### src/rtl/imem_loader_pkg.sv
`default_nettype none
// ============================================================================
//  Module      : imem_loader_pkg
//  Description : Shared constants and loader state encoding for the
//                instruction-memory boot loader.
//  Revision    : 1.0  initial release
// ============================================================================
package imem_loader_pkg;

  localparam int IMEM_ADDR_W = 6;
  localparam int HDR_BYTES   = 4;

  typedef enum logic [2:0] {
    ST_IDLE = 3'd0,
    ST_HDR  = 3'd1,
    ST_DATA = 3'd2,
    ST_CSUM = 3'd3,
    ST_DONE = 3'd4,
    ST_ERR  = 3'd5
  } loader_state_t;

  // True in the states that consume bytes from the stream.
  function automatic logic is_loading(loader_state_t s);
    return (s == ST_HDR) || (s == ST_DATA) || (s == ST_CSUM);
  endfunction

endpackage
`default_nettype wire

### src/rtl/imem_loader_if.sv
`default_nettype none
// ============================================================================
//  Module      : imem_loader_if
//  Description : Byte-stream input and imem write port of the boot loader.
//                master = stream source / memory side, slave = loader.
//  Revision    : 1.0  initial release
// ============================================================================
interface imem_loader_if #(
  parameter int ADDR_W = 6
);
  logic [7:0]        rx_data;
  logic              rx_valid;
  logic              rx_ready;
  logic              mem_we;
  logic [ADDR_W-1:0] mem_addr;
  logic [31:0]       mem_wd;

  modport master (
    output rx_data, rx_valid,
    input  rx_ready, mem_we, mem_addr, mem_wd
  );

  modport slave (
    input  rx_data, rx_valid,
    output rx_ready, mem_we, mem_addr, mem_wd
  );
endinterface
`default_nettype wire

### src/rtl/imem_loader_word_assembler.sv
`default_nettype none
// ============================================================================
//  Module      : imem_loader_word_assembler
//  Description : Big-endian byte-to-word assembler. Keeps the three earlier
//                bytes of a word; the full word is presented combinationally
//                together with the fourth byte, flagged by o_word_full.
//  Revision    : 1.0  initial release
// ============================================================================
module imem_loader_word_assembler
  import imem_loader_pkg::*;
(
  input  wire logic        clk,
  input  wire logic        reset,
  input  wire logic        i_clr,
  input  wire logic        i_en,
  input  wire logic [7:0]  i_byte,
  output logic      [31:0] o_word,
  output logic             o_word_full
);

  localparam int          CNT_W    = $clog2(HDR_BYTES);
  localparam logic [CNT_W-1:0] C_LAST = CNT_W'(HDR_BYTES - 1);

  logic [23:0]      r_shift;
  logic [CNT_W-1:0] r_cnt;

  // Shift accepted bytes in MSB-first; the byte counter wraps every word.
  always_ff @(posedge clk or posedge reset) begin
    if (reset) begin
      r_shift <= '0;
      r_cnt   <= '0;
    end else if (i_clr) begin
      r_cnt   <= '0;
    end else if (i_en) begin
      r_shift <= {r_shift[15:0], i_byte};
      r_cnt   <= r_cnt + CNT_W'(1);
    end
  end

  assign o_word      = {r_shift, i_byte};
  assign o_word_full = i_en && (r_cnt == C_LAST);

endmodule
`default_nettype wire

### src/rtl/imem_loader.sv
`default_nettype none
// ============================================================================
//  Module      : imem_loader
//  Description : Boot-image loader. Parses a header word N, writes N
//                big-endian words into imem and verifies an XOR checksum
//                byte. The core is held until the image is verified.
//  Revision    : 1.0  initial release
// ============================================================================
module imem_loader
  import imem_loader_pkg::*;
#(
  parameter int ADDR_W = IMEM_ADDR_W
) (
  input  wire logic          clk,
  input  wire logic          reset,
  input  wire logic          start,
  imem_loader_if.slave       bus,
  output logic               cpu_hold,
  output logic               done,
  output logic               error,
  output logic [ADDR_W:0]    words_loaded
);

  localparam int          CW      = ADDR_W + 1;
  localparam logic [31:0] C_DEPTH = 32'(1) << ADDR_W;

  loader_state_t   r_state;
  loader_state_t   w_next;

  logic            w_accept;
  logic            w_start_ok;
  logic            w_last_word;
  logic [31:0]     w_word;
  logic            w_word_full;

  logic [7:0]        r_csum;
  logic [CW-1:0]     r_n;
  logic [CW-1:0]     r_word_idx;
  logic [CW-1:0]     r_words_loaded;
  logic              r_mem_we;
  logic [ADDR_W-1:0] r_mem_addr;
  logic [31:0]       r_mem_wd;

  assign w_accept    = bus.rx_valid && bus.rx_ready;
  assign w_start_ok  = start && !is_loading(r_state);
  assign w_last_word = ((r_word_idx + CW'(1)) == r_n);

  imem_loader_word_assembler u_asm (
    .clk         (clk),
    .reset       (reset),
    .i_clr       (w_start_ok),
    .i_en        (w_accept),
    .i_byte      (bus.rx_data),
    .o_word      (w_word),
    .o_word_full (w_word_full)
  );

  // State register.
  always_ff @(posedge clk or posedge reset) begin
    if (reset) begin
      r_state <= ST_IDLE;
    end else begin
      r_state <= w_next;
    end
  end

  // Next-state decode and state-derived status outputs.
  always_comb begin
    w_next       = r_state;
    bus.rx_ready = is_loading(r_state);
    cpu_hold     = (r_state != ST_DONE);
    done         = (r_state == ST_DONE);
    error        = (r_state == ST_ERR);
    case (r_state)
      ST_IDLE, ST_DONE, ST_ERR: begin
        if (start) w_next = ST_HDR;
      end
      ST_HDR: begin
        if (w_word_full) begin
          if (w_word > C_DEPTH)    w_next = ST_ERR;
          else if (w_word == '0)   w_next = ST_CSUM;
          else                     w_next = ST_DATA;
        end
      end
      ST_DATA: begin
        if (w_word_full && w_last_word) w_next = ST_CSUM;
      end
      ST_CSUM: begin
        if (w_accept) w_next = (bus.rx_data == r_csum) ? ST_DONE : ST_ERR;
      end
      default: w_next = ST_IDLE;
    endcase
  end

  // Checksum, counters and the registered imem write port. The write of a
  // word is issued the cycle after its fourth byte, so the strobe of the
  // final word coincides with the first cycle of the checksum phase.
  always_ff @(posedge clk or posedge reset) begin
    if (reset) begin
      r_csum         <= '0;
      r_n            <= '0;
      r_word_idx     <= '0;
      r_words_loaded <= '0;
      r_mem_we       <= 1'b0;
      r_mem_addr     <= '0;
      r_mem_wd       <= '0;
    end else begin
      r_mem_we <= 1'b0;
      if (w_start_ok) begin
        r_csum         <= '0;
        r_n            <= '0;
        r_word_idx     <= '0;
        r_words_loaded <= '0;
      end else if (w_accept && (r_state != ST_CSUM)) begin
        r_csum <= r_csum ^ bus.rx_data;
      end
      if ((r_state == ST_HDR) && w_word_full) begin
        // Only used when the header passed the depth check, so it fits.
        r_n <= w_word[CW-1:0];
      end
      if ((r_state == ST_DATA) && w_word_full) begin
        r_mem_we       <= 1'b1;
        r_mem_addr     <= r_word_idx[ADDR_W-1:0];
        r_mem_wd       <= w_word;
        r_word_idx     <= r_word_idx + CW'(1);
        r_words_loaded <= r_words_loaded + CW'(1);
      end
    end
  end

  assign bus.mem_we   = r_mem_we;
  assign bus.mem_addr = r_mem_addr;
  assign bus.mem_wd   = r_mem_wd;
  assign words_loaded = r_words_loaded;

endmodule
`default_nettype wire
### src/flat_wrapper.sv
// flat-port wrapper written by rule: the top's interface ports become plain ports
module imem_loader_flat import imem_loader_pkg::*;
#(
  parameter int ADDR_W = IMEM_ADDR_W
)
  (clk, reset, start, cpu_hold, done, error, words_loaded, bus_rx_data, bus_rx_valid, bus_rx_ready, bus_mem_we, bus_mem_addr, bus_mem_wd);
  imem_loader_if #(.ADDR_W(ADDR_W)) bus_i ();
  input  wire logic clk;
  input  wire logic reset;
  input  wire logic start;
  output logic cpu_hold;
  output logic done;
  output logic error;
  output logic [ADDR_W:0] words_loaded;
  input wire logic [$bits(bus_i.rx_data)-1:0] bus_rx_data;
  input wire logic [$bits(bus_i.rx_valid)-1:0] bus_rx_valid;
  output wire logic [$bits(bus_i.rx_ready)-1:0] bus_rx_ready;
  output wire logic [$bits(bus_i.mem_we)-1:0] bus_mem_we;
  output wire logic [$bits(bus_i.mem_addr)-1:0] bus_mem_addr;
  output wire logic [$bits(bus_i.mem_wd)-1:0] bus_mem_wd;
  assign bus_i.rx_data = bus_rx_data;
  assign bus_i.rx_valid = bus_rx_valid;
  assign bus_rx_ready = bus_i.rx_ready;
  assign bus_mem_we = bus_i.mem_we;
  assign bus_mem_addr = bus_i.mem_addr;
  assign bus_mem_wd = bus_i.mem_wd;
  imem_loader #(.ADDR_W(ADDR_W)) u_core (.clk(clk), .reset(reset), .start(start), .bus(bus_i), .cpu_hold(cpu_hold), .done(done), .error(error), .words_loaded(words_loaded));
endmodule
### config.mk
export PLATFORM = ihp-sg13g2
export DESIGN_NAME = imem_loader_flat
export DESIGN_NICKNAME = d
export VERILOG_FILES = /design/src/rtl/imem_loader_pkg.sv /design/src/rtl/imem_loader_if.sv /design/src/rtl/imem_loader_word_assembler.sv /design/src/rtl/imem_loader.sv /design/src/flat_wrapper.sv
export SDC_FILE = /design/constraint.sdc
export NUM_CORES = 1
export LEC_CHECK = 0
export BUFFER_PORTS_ARGS = -buffer_cell sg13g2_buf_4
export CORE_MARGIN = 20
export CORE_UTILIZATION = 50
export CTS_BUF_LIST = sg13g2_buf_4 sg13g2_buf_8 sg13g2_buf_16
export DETAILED_ROUTE_END_ITERATION = 6
export PLACE_DENSITY = 0.74
export SLEW_MARGIN = 20
export SYNTH_ARGS = -nofsm -noshare
export SYNTH_HDL_FRONTEND = slang
export SYNTH_SLANG_ARGS = --single-unit
### constraint.sdc
create_clock -name clk -period 2.5 [get_ports clk]
set_clock_uncertainty 0.1 [all_clocks]
set_input_delay 0.125 -clock clk [delete_from_list [all_inputs] [get_ports clk]]
set_output_delay 0.125 -clock clk [all_outputs]
set_load 0.005 [all_outputs]
Word level (Yosys, flattened, before mapping)
Index checks and enable logic that the tools add are counted.
{"block": "op_classes", "addsub": 3, "n_lt_le_gt_ge": 1, "eq_ne": 14, "muxes": 17, "bitwise_logic": 2, "n_reduce_logical": 19}
{"op": "32-bit by 7-bit > comparator with 1-bit output, second input constant", "count": 1}
{"op": "32-bit logical NOT", "count": 1}
{"op": "7-bit two-way mux", "count": 4}
{"op": "8-bit two-way mux", "count": 2}
{"op": "3-bit two-way mux", "count": 5}
{"op": "7-bit by 1-bit adder with 7-bit output, second input constant", "count": 2}
{"op": "3-bit one-hot mux with 4 select lines", "count": 1}
{"op": "8-bit == test", "count": 1}
{"op": "2-bit nonzero test", "count": 4}
{"op": "8-bit XOR", "count": 1}
{"op": "7-bit == test", "count": 1}
{"op": "1-bit logical AND", "count": 7}
{"op": "3-bit by 2-bit == test with 1-bit output, second input constant", "count": 2}
{"op": "3-bit == test, second input constant", "count": 2}
{"op": "2-bit inequality test, second input constant", "count": 3}
{"op": "2-bit two-way mux", "count": 2}
{"op": "4-bit AND reduction", "count": 1}
{"op": "3-bit by 1-bit == test with 1-bit output, second input constant", "count": 1}
{"op": "3-bit logical NOT", "count": 1}
{"op": "1-bit two-way mux", "count": 3}
{"op": "3-bit by 2-bit inequality test with 1-bit output, second input constant", "count": 1}
{"op": "3-bit inequality test, second input constant", "count": 1}
{"op": "3-bit OR reduction", "count": 1}
{"op": "2-bit by 1-bit adder with 2-bit output, second input constant", "count": 1}
{"op": "6 further kinds", "count": 7}
{"block": "totals", "regBits": 97, "input_bits": 12, "out_inout_bits": 50, "elab_cells": 66}

Depth between registers and ports, before layout
Gate-level depths: netlist (run 1).
{"block": "depth", "ltp_word": 8, "mapped_depth": 9, "depth_no_buf": 7}

Hierarchy
A second synthesis (run 1) with hierarchy kept.
{"block": "hier_totals", "cells_unflattened": 394, "area_unflattened_um2": 8161.1}
{"module": "imem_loader", "n_inst": 1, "cells_per_inst": 324, "area_per_inst_um2": 6177.9, "seq_area_each_um2": 3478.2}
{"module": "imem_loader_word_assembler", "n_inst": 1, "cells_per_inst": 70, "area_per_inst_um2": 1983.1, "seq_area_each_um2": 1273.7}

Worst setup path before layout (run 1)
No wires, ideal clock.
{"block": "synth_timing", "path_kind": "register to register", "startpoint": "register u_core.r_state[2]", "endpoint": "register u_core.r_mem_wd[10], in the netlist u_core.bus.mem_wd[10]", "setup_ns": 0.122, "arrival_ns": 0.974, "required_ns": 2.278, "setup_slack_ns": 1.304, "stages_incl_launch_ff": 8, "path_buffers": 2, "period_less_slack_ns": 1.196, "cell_sequence": "dfrbpq_1 nand2b_1 nor2_2 nand3_1 inv_2 buf_8 buf_8 mux2_1"}
{"block": "synth_via", "elab_chain_cells": 6, "word_cells_on_any_way": 8, "cone_classes": "eq/ne (3); reduce/logical (5)"}
{"item": "start: declaration", "line_no": "imem_loader.sv:27", "source": "loader_state_t r_state;"}
{"item": "start signal: assignment", "line_no": "imem_loader.sv:63", "source": "r_state <= w_next;"}
{"item": "3-bit by 1-bit == test with 1-bit output or 3-bit by 2-bit == test with 1-bit output (tied branches)", "line_no": "imem_loader_pkg.sv:24, imem_loader.sv:121"}
{"item": "1-bit logical OR (2 in series)", "line_no": "imem_loader_pkg.sv:24", "source": "return (s == ST_HDR) || (s == ST_DATA) || (s == ST_CSUM);"}
{"item": "1-bit logical AND", "line_no": "imem_loader.sv:44", "source": "assign w_accept = bus.rx_valid && bus.rx_ready;"}
{"item": "1-bit logical AND", "line_no": "imem_loader_word_assembler.sv:41", "source": "assign o_word_full = i_en && (r_cnt == C_LAST);"}
{"item": "1-bit logical AND (*)", "line_no": "imem_loader.sv:121", "source": "if ((r_state == ST_DATA) && w_word_full) begin"}
{"item": "end signal: assignment", "line_no": "imem_loader.sv:124", "source": "r_mem_wd <= w_word;"}
{"item": "end: declaration", "line_no": "imem_loader.sv:42", "source": "logic [31:0] r_mem_wd;"}
Mark *: on every way between the ends. The rest lies on a longest branch, timed or not.
A chain may end at the register's enable or synchronous reset.

Worst setup path after layout (run 1)
{"block": "layout_timing", "startpoint": "register u_core.r_state[0]", "endpoint": "register u_core.r_n[1]"}
{"block": "layout_via", "elab_chain_cells": 7, "word_cells_on_any_way": 12, "cone_classes": "eq/ne (3); mux (1); reduce/logical (8)"}
{"item": "3-bit by 1-bit == test with 1-bit output or 3-bit by 2-bit == test with 1-bit output (tied branches)", "line_no": "imem_loader_pkg.sv:24, imem_loader.sv:117"}
{"item": "1-bit logical OR (2 in series)", "line_no": "imem_loader_pkg.sv:24"}
{"item": "1-bit logical AND", "line_no": "imem_loader.sv:44"}
{"item": "1-bit logical AND", "line_no": "imem_loader_word_assembler.sv:41"}
{"item": "1-bit logical AND", "line_no": "imem_loader.sv:117", "source": "if ((r_state == ST_HDR) && w_word_full) begin"}
{"item": "7-bit two-way mux or 2-bit nonzero test (tied branches)"}
{"item": "end signal: assignment", "line_no": "imem_loader.sv:119", "source": "r_n <= w_word[CW-1:0];"}
{"item": "end: declaration", "line_no": "imem_loader.sv:37", "source": "logic [CW-1:0] r_n;"}
Several ways; a longest one is shown, not always the timed one.

==> results.json, run 1 <==
{
  "hold_viol_final": 0,
  "path_class": "register to register",
  "metal3_length_um": 6490,
  "num-nets-final": 511,
  "grt-ovfl-total": 0,
  "cts.repair.resized": 0,
  "die_w_um": 167,
  "utilization_pct": 65.6,
  "drt_iter0_markers": 118,
  "num_vias": 3144,
  "layout-area-overhead-vs-synth_pct": 24.2,
  "cp-end-kind": "register",
  "final_antenna_net_count": 0,
  "viasPerCell": 6.14,
  "ys_types": 31,
  "max_freq_ghz": 0.494,
  "ir_worst_vdd_uv": 5860,
  "synth_top_flop_cell": "dfrbpq_1",
  "hpwl_um": 9970,
  "grt_usage_pct": 6.86,
  "cts_sinks": 97,
  "antenna_found_initial": 0,
  "num_antenna_cells": 0,
  "arrival_ns": 2.26,
  "numCtsBuffers": 17,
  "syn_area_um2": 8100,
  "fin_crit_ns": 2.02,
  "die_h_um": 167,
  "clock_path_buffers": 2,
  "maxSlewViolCount": 0,
  "p_leak_nw": 417,
  "clk_latency_ns": 0.46,
  "final_cell_mix": "dfrbpq_1 (97), buf_4 (62), mux2_1 (61), o21ai_1 (38), buf_1 (38)",
  "yosysSeqAreaShare_pct": 58.7,
  "syn_avg_cell_area_um2": 21.1,
  "finalCritPeriodShare_pct": 80.9,
  "setup_tns_ns": 0,
  "floorplan.initialDensity_pct": 52.8,
  "mostFrequentLayoutCell": "dfrbpq_1",
  "taps": 0,
  "synth.ff_latch_count": 97,
  "num_io_pins": 62,
  "die_area_um2": 28000,
  "rsz0062_at_grt": "false",
  "ys_warn_count": 1,
  "grt_pass1_wl_um": 22300,
  "setup_viol": 0,
  "yosysTopAreaCell": "dfrbpq_1",
  "wirelength_um": 13900,
  "drt_pre_antenna_iters": 4,
  "drc": 0,
  "critical_path_required_ns": 2.74,
  "portBuffers": 61,
  "worstPathMaxFanout": 8,
  "layout-drive-gt1-share_pct": 16.4,
  "avgRoutedWirePerCell_um": 27.1,
  "yosys-top-cells-area": "dfrbpq_1 (59%), mux2_1 (14%), o21ai_1 (4.3%)",
  "grt_start_max_net_pins": 17,
  "synth_nets": 396,
  "core_area_um2": 15300,
  "drv_fanout": 1,
  "status": "finished, violations left",
  "wl_metal2_um": 7170,
  "grt_pass1_vias": 3378,
  "p_per_area_nw_per_um2": 561,
  "cts_setup_buffers": 0,
  "root_buffer": "buf_4",
  "path_clk_slew_ns": 0.04,
  "failed_checks": "max-fanout violations",
  "max_slew_margin_pct": 85.6,
  "startpoint_type": "register",
  "yosysTopAreaCellShare_pct": 58.7,
  "gp_congestion": 0.513,
  "ctsHtreeMaxLevel": 4,
  "hold_class": "input port to register",
  "cts_tree": "done",
  "tightest_slew_ns": 0.362,
  "syn_inst": 384,
  "cap_violations": 0,
  "rows": 32,
  "route.metal4.wl_um": 211
}
-- final timing paths --
path                                     endpoint  cells past startpoint                    from  slack, ns
min reg2reg                u_core.words_loaded[6]                      1  u_core.words_loaded[6]       0.20
max                                 u_core.r_n[1]                      7       u_core.r_state[0]       0.48
max in group asynchronous        u_core.r_csum[7]                      6                   reset       1.30
min in group asynchronous   u_core.bus.mem_wd[31]                      3                   reset       0.24
max reg2reg                         u_core.r_n[1]                      7       u_core.r_state[0]       0.48
min                                 u_core.r_n[6]                      4          bus_rx_data[6]       0.15
-- stage by stage --
stage          instance area [um^2]  hold WS [ns]  power, mW  std cells  setup slack, ns
2_1_floorplan                  8100         0.121       3.71        384            0.396
3_3_place_gp                   8960         0.180       4.13        463            0.911
3_5_place_dp                   8960         0.182       4.16        463            0.822
4_1_cts                       10100         0.141       5.67        512            0.579
5_1_grt                       10100         0.137       5.87        512            0.338
6_report                      10100         0.152       5.64        512            0.477
-- power breakdown --
part,switching [mW],internal [mW]
clock network,0.472,0.995
logic,0.438,0.666
registers,0.258,2.81
-- flip-flops by register name, indices dropped and copies added (netlist names), 3 cells and up --
signal,flops
u_core.words_loaded,7
u_core.r_csum,8
u_core.bus.mem_addr,6
u_core.u_asm.r_shift,24
u_core.r_n,7
u_core.bus.mem_wd,32
u_core.r_state,3
u_core.r_word_idx,7
-- final cells by class --
type                            count  area [um^2]
Inverter                            8         45.4
Sequential cell                    97         4750
Clock buffer                       17          740
Fill cell                         685         5270
Multi-Input combinational cell    259         3000
Timing Repair Buffer              116         1440
Clock inverter                     15         81.6
-- synth_stat cells, types with 2 or more instances --
| library cell | instances |
|---|---|
| o21ai_1 | 38 |
| buf_1 | 4 |
| xnor2_1 | 8 |
| a21o_1 | 3 |
| and4_1 | 2 |
| buf_8 | 8 |
| and2_1 | 4 |
| buf_4 | 2 |
| nand3_1 | 17 |
| nand2_1 | 34 |
| mux2_1 | 61 |
| nor2_2 | 3 |
| nor2b_1 | 7 |
| nand2b_1 | 4 |
| nor4_1 | 9 |
| a21oi_1 | 7 |
| a22oi_1 | 3 |
| inv_1 | 7 |
| nor3_1 | 5 |
| buf_2 | 6 |
| nand4_1 | 5 |
| dfrbpq_1 | 97 |
| nor2_1 | 28 |
| xor2_1 | 15 |
-- logic make-up after synthesis --
| logic type | synth area share (%) |
|---|---|
| buffers and inverters | 4.28 |
| and+or+nand+nor | 13.1 |
| DFF | 58.7 |
| muxes | 13.7 |
| xor gates and xnor gates | 4.12 |
| AOI/OAI and AO/OA | 6.09 |
-- routing by layer --
metal   track usage (%)  vias up  share of wire [%]
Metal4                0        0                1.5
Metal2             16.8     1428                 52
Metal1                -     1654                  -
Metal5                0        -                  0
Metal3             11.3       62                 47
-- critical path, stage by stage (launching register included) --
cell and delay (ns):
dfrbpq_1 0.20, buf_1 0.18, nand2b_1 0.19, nor3_2 0.28
nand2_1 0.12, dlygate4sd3_1 0.40, o21ai_1 0.04, dlygate4sd3_1 0.39
-- timing repair --
action	4_1_cts	5_1_grt
hold endpoints to repair	43	0
hold buffers	17	0
setup endpoints to repair	0	0
(Power assumes the default switching activity.)
==> run 2: changes to the inputs <==
- PLACE_DENSITY: 0.74 -> 0.77
- clock period: 2.5 -> 1.78 ns (I/O delays scaled with it)
==> results.json, run 2 (synthesis results as in run 1) <==
{
  "p_per_area_nw_per_um2": 784,
  "core_area_um2": 15300,
  "critical_path_required_ns": 2.01,
  "setup_viol": 0,
  "root_buffer": "buf_4",
  "maxSlewViolCount": 0,
  "failed_checks": "max-fanout violations",
  "max_freq_ghz": 0.613,
  "fin_area_um2": 10100,
  "hold_class": "input port to register",
  "whs_ns": 0.138,
  "die_area_um2": 28000,
  "grt_pass1_wl_um": 22400,
  "numCtsBuffers": 17,
  "grt_usage_pct": 6.99,
  "path_clk_slew_ns": 0.04,
  "arrival_ns": 1.87,
  "power_switching_share_pct": 20.8,
  "pre_cts_ws_ns": 0.303,
  "cts_tree": "done",
  "internal_power_mw": 6.27,
  "path_class": "register to register",
  "taps": 0,
  "clock_path_buffers": 2,
  "placedInstanceArea_um2": 8990,
  "gp_congestion": 0.515,
  "hpwl_um": 10100,
  "share_comb_of_total_power_pct": 19.5,
  "p_seq_share_pct": 54.5,
  "cts_sinks": 97,
  "final_cell_mix": "dfrbpq_1 (97), buf_4 (62), mux2_1 (61), o21ai_1 (38), buf_1 (35)",
  "floorplan.initialDensity_pct": 52.8,
  "num_io_pins": 62,
  "mostFrequentLayoutCell": "dfrbpq_1",
  "final_antenna_net_count": 0,
  "avgRoutedWirePerCell_um": 27.5,
  "num_vias": 3160,
  "antenna_found_initial": 0,
  "max_slew_margin_pct": 84.5,
  "dp_cells": 466,
  "utilization_pct": 66.0,
  "r2r_slack_ns": 0.15,
  "hold_viol_final": 0,
  "ctsHtreeMaxLevel": 4,
  "setup_tns_ns": 0,
  "clk_latency_ns": 0.46,
  "layout-drive-gt1-share_pct": 17.8,
  "cp-end-kind": "register",
  "die_h_um": 167,
  "num-nets-final": 515,
  "finalPower_mw": 7.92,
  "startpoint_type": "register",
  "wirelength_um": 14200,
  "drv_fanout": 1,
  "final_cell_count_no_fill": 516,
  "grt-ovfl-total": 0,
  "drt_pre_antenna_iters": 4,
  "worstPathMaxFanout": 8,
  "grt_start_max_net_pins": 17,
  "p_sw_mw": 1.65,
  "rsz0062_at_grt": "false",
  "r2r_start": "u_core.r_state[0]",
  "status": "finished, violations left",
  "drc": 0,
  "finalCritPeriodShare_pct": 91.7,
  "fin_crit_ns": 1.63,
  "rows": 32,
  "grt_pass1_vias": 3323,
  "drt_iter0_markers": 153,
  "tightest_slew_ns": 0.388,
  "setup_ws_ns": 0.148,
  "power_frac_clock_pct": 26.0,
  "die_w_um": 167,
  "largest_register_ff_count": 32,
  "startpoint": "u_core.r_state[0]",
  "num_antenna_cells": 0,
  "viasPerCell": 6.12,
  "p_leak_nw": 408,
  "cap_violations": 0,
  "cts_setup_buffers": 0,
  "min_from": "bus_rx_data[6]",
  "portBuffers": 61,
  "ir_worst_vdd_uv": 12300,
  "layout-area-overhead-vs-synth_pct": 24.9
}
[run 2: cell count changes in the layout (fill, tap and decap cells not counted), sizes merged]
| cell | change |
|---|---|
| dlygate4sd3 | +1 |
| buf | +3 |
[run 2: path summary, 6_finish.rpt]
check	end	cells past startpoint
min	u_core.u_asm.r_shift[6]	3
max	u_core.r_n[4]	7
max in group asynchronous	u_core.bus.mem_wd[7]	6
max reg2reg	u_core.r_n[4]	7
min in group asynchronous	u_core.u_asm.r_cnt[0]	4
min reg2reg	u_core.words_loaded[6]	1
[run 2: cell type report]
type / count / area [um^2]
Fill cell: 701 / 5220
Timing Repair Buffer: 120 / 1490
Clock inverter: 15 / 81.6
Multi-Input combinational cell: 259 / 3000
Inverter: 8 / 47.2
Sequential cell: 97 / 4750
Clock buffer: 17 / 740
[run 2: critical path, cell delays in order (launching register included)]
cell and delay, ns:
dfrbpq_1 0.20, buf_1 0.19, nand2b_2 0.13, nor3_2 0.17, buf_1 0.18, nand2_1 0.09
dlygate4sd3_1 0.40, o21ai_1 0.04
[run 2: power by group through the flow]
stage	Clock, mW	Combinational (mW)	Sequential (mW)
6_report	2.06	1.55	4.32
2_1_floorplan	0	0.967	4.24
3_3_place_gp	0	1.46	4.33
3_5_place_dp	0	1.50	4.35
5_1_grt	2.17	1.68	4.39
4_1_cts	2.09	1.55	4.32
[run 2: what timing repair did]
action	4_1_cts	5_1_grt
setup endpoints to repair	0	2
gates resized for setup	0	2
hold endpoints to repair	58	0
hold buffers	18	0
[run 2: per-layer routing]
metal	vias to the layer above	global-route usage (%)	routed length (um)
Metal5	-	0	7
Metal4	4	0.208	318
Metal3	57	11.0	6440
Metal2	1435	17.5	7410
Metal1	1664	-	-
==> run 3: changes to the inputs <==
- clock period: 1.78 -> 1.4 ns (I/O delays scaled with it)
==> results.json, run 3 (synthesis results as in run 1) <==
{
  "status": "finished, violations left",
  "failed_checks": "max-fanout violations",
  "path_class": "register to register",
  "placedInstanceArea_um2": 9110,
  "maxSlewViolCount": 0,
  "clk_latency_ns": 0.46,
  "rows": 32,
  "max_freq_ghz": 0.761,
  "grt_pass1_wl_um": 22500,
  "drc": 0,
  "numCtsBuffers": 17,
  "cp-end-kind": "register",
  "startpoint": "u_core.r_state[2]",
  "ir_worst_vdd_uv": 19300,
  "pre_cts_ws_ns": 0.0465,
  "drv_fanout": 1,
  "hpwl_um": 10500,
  "top_layer": "Metal4",
  "root_buffer": "buf_4",
  "reg2reg_to": "u_core.words_loaded[1]",
  "num_io_pins": 62,
  "rsz0062_at_grt": "false",
  "portBuffers": 61,
  "cts_sinks": 97,
  "largest_register_ff_count": 32,
  "crit_path_end": "u_core.words_loaded[1]",
  "clock_path_buffers": 2,
  "grt_usage_pct": 6.95,
  "taps": 0,
  "p_leak_nw": 406,
  "setup_ws_ns": 0.0856,
  "utilization_pct": 66.7,
  "final_antenna_net_count": 0,
  "grt_pass1_vias": 3369,
  "metal3_length_um": 6420,
  "n_fill_cell": 690,
  "wl_metal2_um": 7360,
  "layout-drive-gt1-share_pct": 21.0,
  "num_antenna_cells": 0,
  "max_slew_margin_pct": 86.9,
  "wirelength_um": 14000,
  "worstPathMaxFanout": 7,
  "ctsHtreeMaxLevel": 4,
  "setup_viol": 0,
  "drt_iter0_markers": 128,
  "mostFrequentLayoutCell": "dfrbpq_1",
  "path_clk_slew_ns": 0.04,
  "num_vias": 3218,
  "grt-ovfl-total": 0,
  "viasPerCell": 6.15,
  "route.metal4.wl_um": 256,
  "fin_area_um2": 10200,
  "avgRoutedWirePerCell_um": 26.8,
  "tightest_slew_ns": 0.327,
  "cap_violations": 0,
  "critical_path_required_ns": 1.63,
  "p_per_area_nw_per_um2": 991,
  "die_w_um": 167,
  "hold_class": "input port to register",
  "r2r_cells": 8,
  "core_area_um2": 15300,
  "cts_tree": "done",
  "finalCritPeriodShare_pct": 93.9,
  "setup_tns_ns": 0,
  "final_cell_mix": "dfrbpq_1 (94), buf_4 (63), mux2_1 (61), buf_1 (40), o21ai_1 (38)",
  "floorplan.initialDensity_pct": 52.8,
  "r2r_slack_ns": 0.09,
  "drt_pre_antenna_iters": 4,
  "die_area_um2": 28000,
  "arrival_ns": 1.55,
  "gp_congestion": 0.515,
  "startpoint_type": "register",
  "r2r_start": "u_core.r_state[2]",
  "layout-area-overhead-vs-synth_pct": 26.2,
  "fin_crit_ns": 1.31,
  "antenna_found_initial": 0,
  "die_h_um": 167,
  "grt_start_max_net_pins": 17,
  "num-nets-final": 522,
  "hold_viol_final": 0
}
run 3: cell count changes in the layout (fill, tap and decap cells not counted), moves of 3 or more:
| cell | before | now |
|---|---|---|
| buf_1 | 35 | 40 |
| dfrbpq_2 | 0 | 3 |
| dfrbpq_1 | 97 | 94 |
| buf_2 | 6 | 10 |
| dlygate4sd3_1 | 18 | 11 |
| buf_8 | 0 | 4 |
run 3: metrics by stage:
| stage | hold slack (ns) | std cells | total power, mW |
|---|---|---|---|
| after floorplan | 0.0656 | 384 | 6.61 |
| after global placement | 0.162 | 474 | 7.39 |
| after detailed placement | 0.168 | 474 | 7.48 |
| after CTS | 0.0722 | 517 | 10.1 |
| after global routing | 0.0677 | 523 | 10.5 |
| final | 0.0836 | 523 | 10.1 |
run 3: timing repair:
action / in CTS / in global routing
resized for setup: 3 / 16
pin swaps: 0 / 2
endpoints found under the setup margin: 3 / 50
endpoints found under the hold margin: 59 / 0
setup buffers: 0 / 6
hold buffers: 11 / 0
run 3: how the worst min path moves through the flow:
stage / slack (ns) / start / end / cells after the start
after floorplan: 0.07 / bus_rx_data[0] / u_core.r_n[0] / 2
after global placement: 0.16 / bus_rx_data[6] / u_core.r_n[6] / 3
after detailed placement: 0.17 / bus_rx_data[1] / u_core.r_n[1] / 3
after CTS: 0.07 / bus_rx_data[1] / u_core.r_n[1] / 4
after global routing: 0.07 / bus_rx_data[1] / u_core.r_n[1] / 4
final: 0.08 / bus_rx_data[0] / u_core.r_n[0] / 4
run 3: power by group:
group,internal (mW),switching (mW)
clock,1.78,0.840
sequential,5.03,0.480
combinational,1.21,0.798
run 3: worst max-delay path, stage by stage (launching register included):
cell	delay (ns)
dfrbpq_2	0.19
nand2b_2	0.13
nor2_2	0.08
nand3_1	0.13
inv_2	0.12
nor2_2	0.11
buf_2	0.12
o21ai_1	0.13
o21ai_1	0.07
run 3: area by class of cell:
class | count | area, um^2 | share of cell area, %
Clock inverter | 15 | 81.6 | 0.799
Multi-Input combinational cell | 259 | 3040 | 29.7
Inverter | 8 | 47.2 | 0.462
Clock buffer | 17 | 740 | 7.24
Sequential cell | 97 | 4760 | 46.6
Timing Repair Buffer | 127 | 1550 | 15.2
run 3: per-layer routing:
metal / up-vias / GRT usage (%)
Metal1: 1679 / -
Metal2: 1486 / 17.0
Metal3: 53 / 11.4
Metal4: 0 / 0.0799
Metal5: - / 0
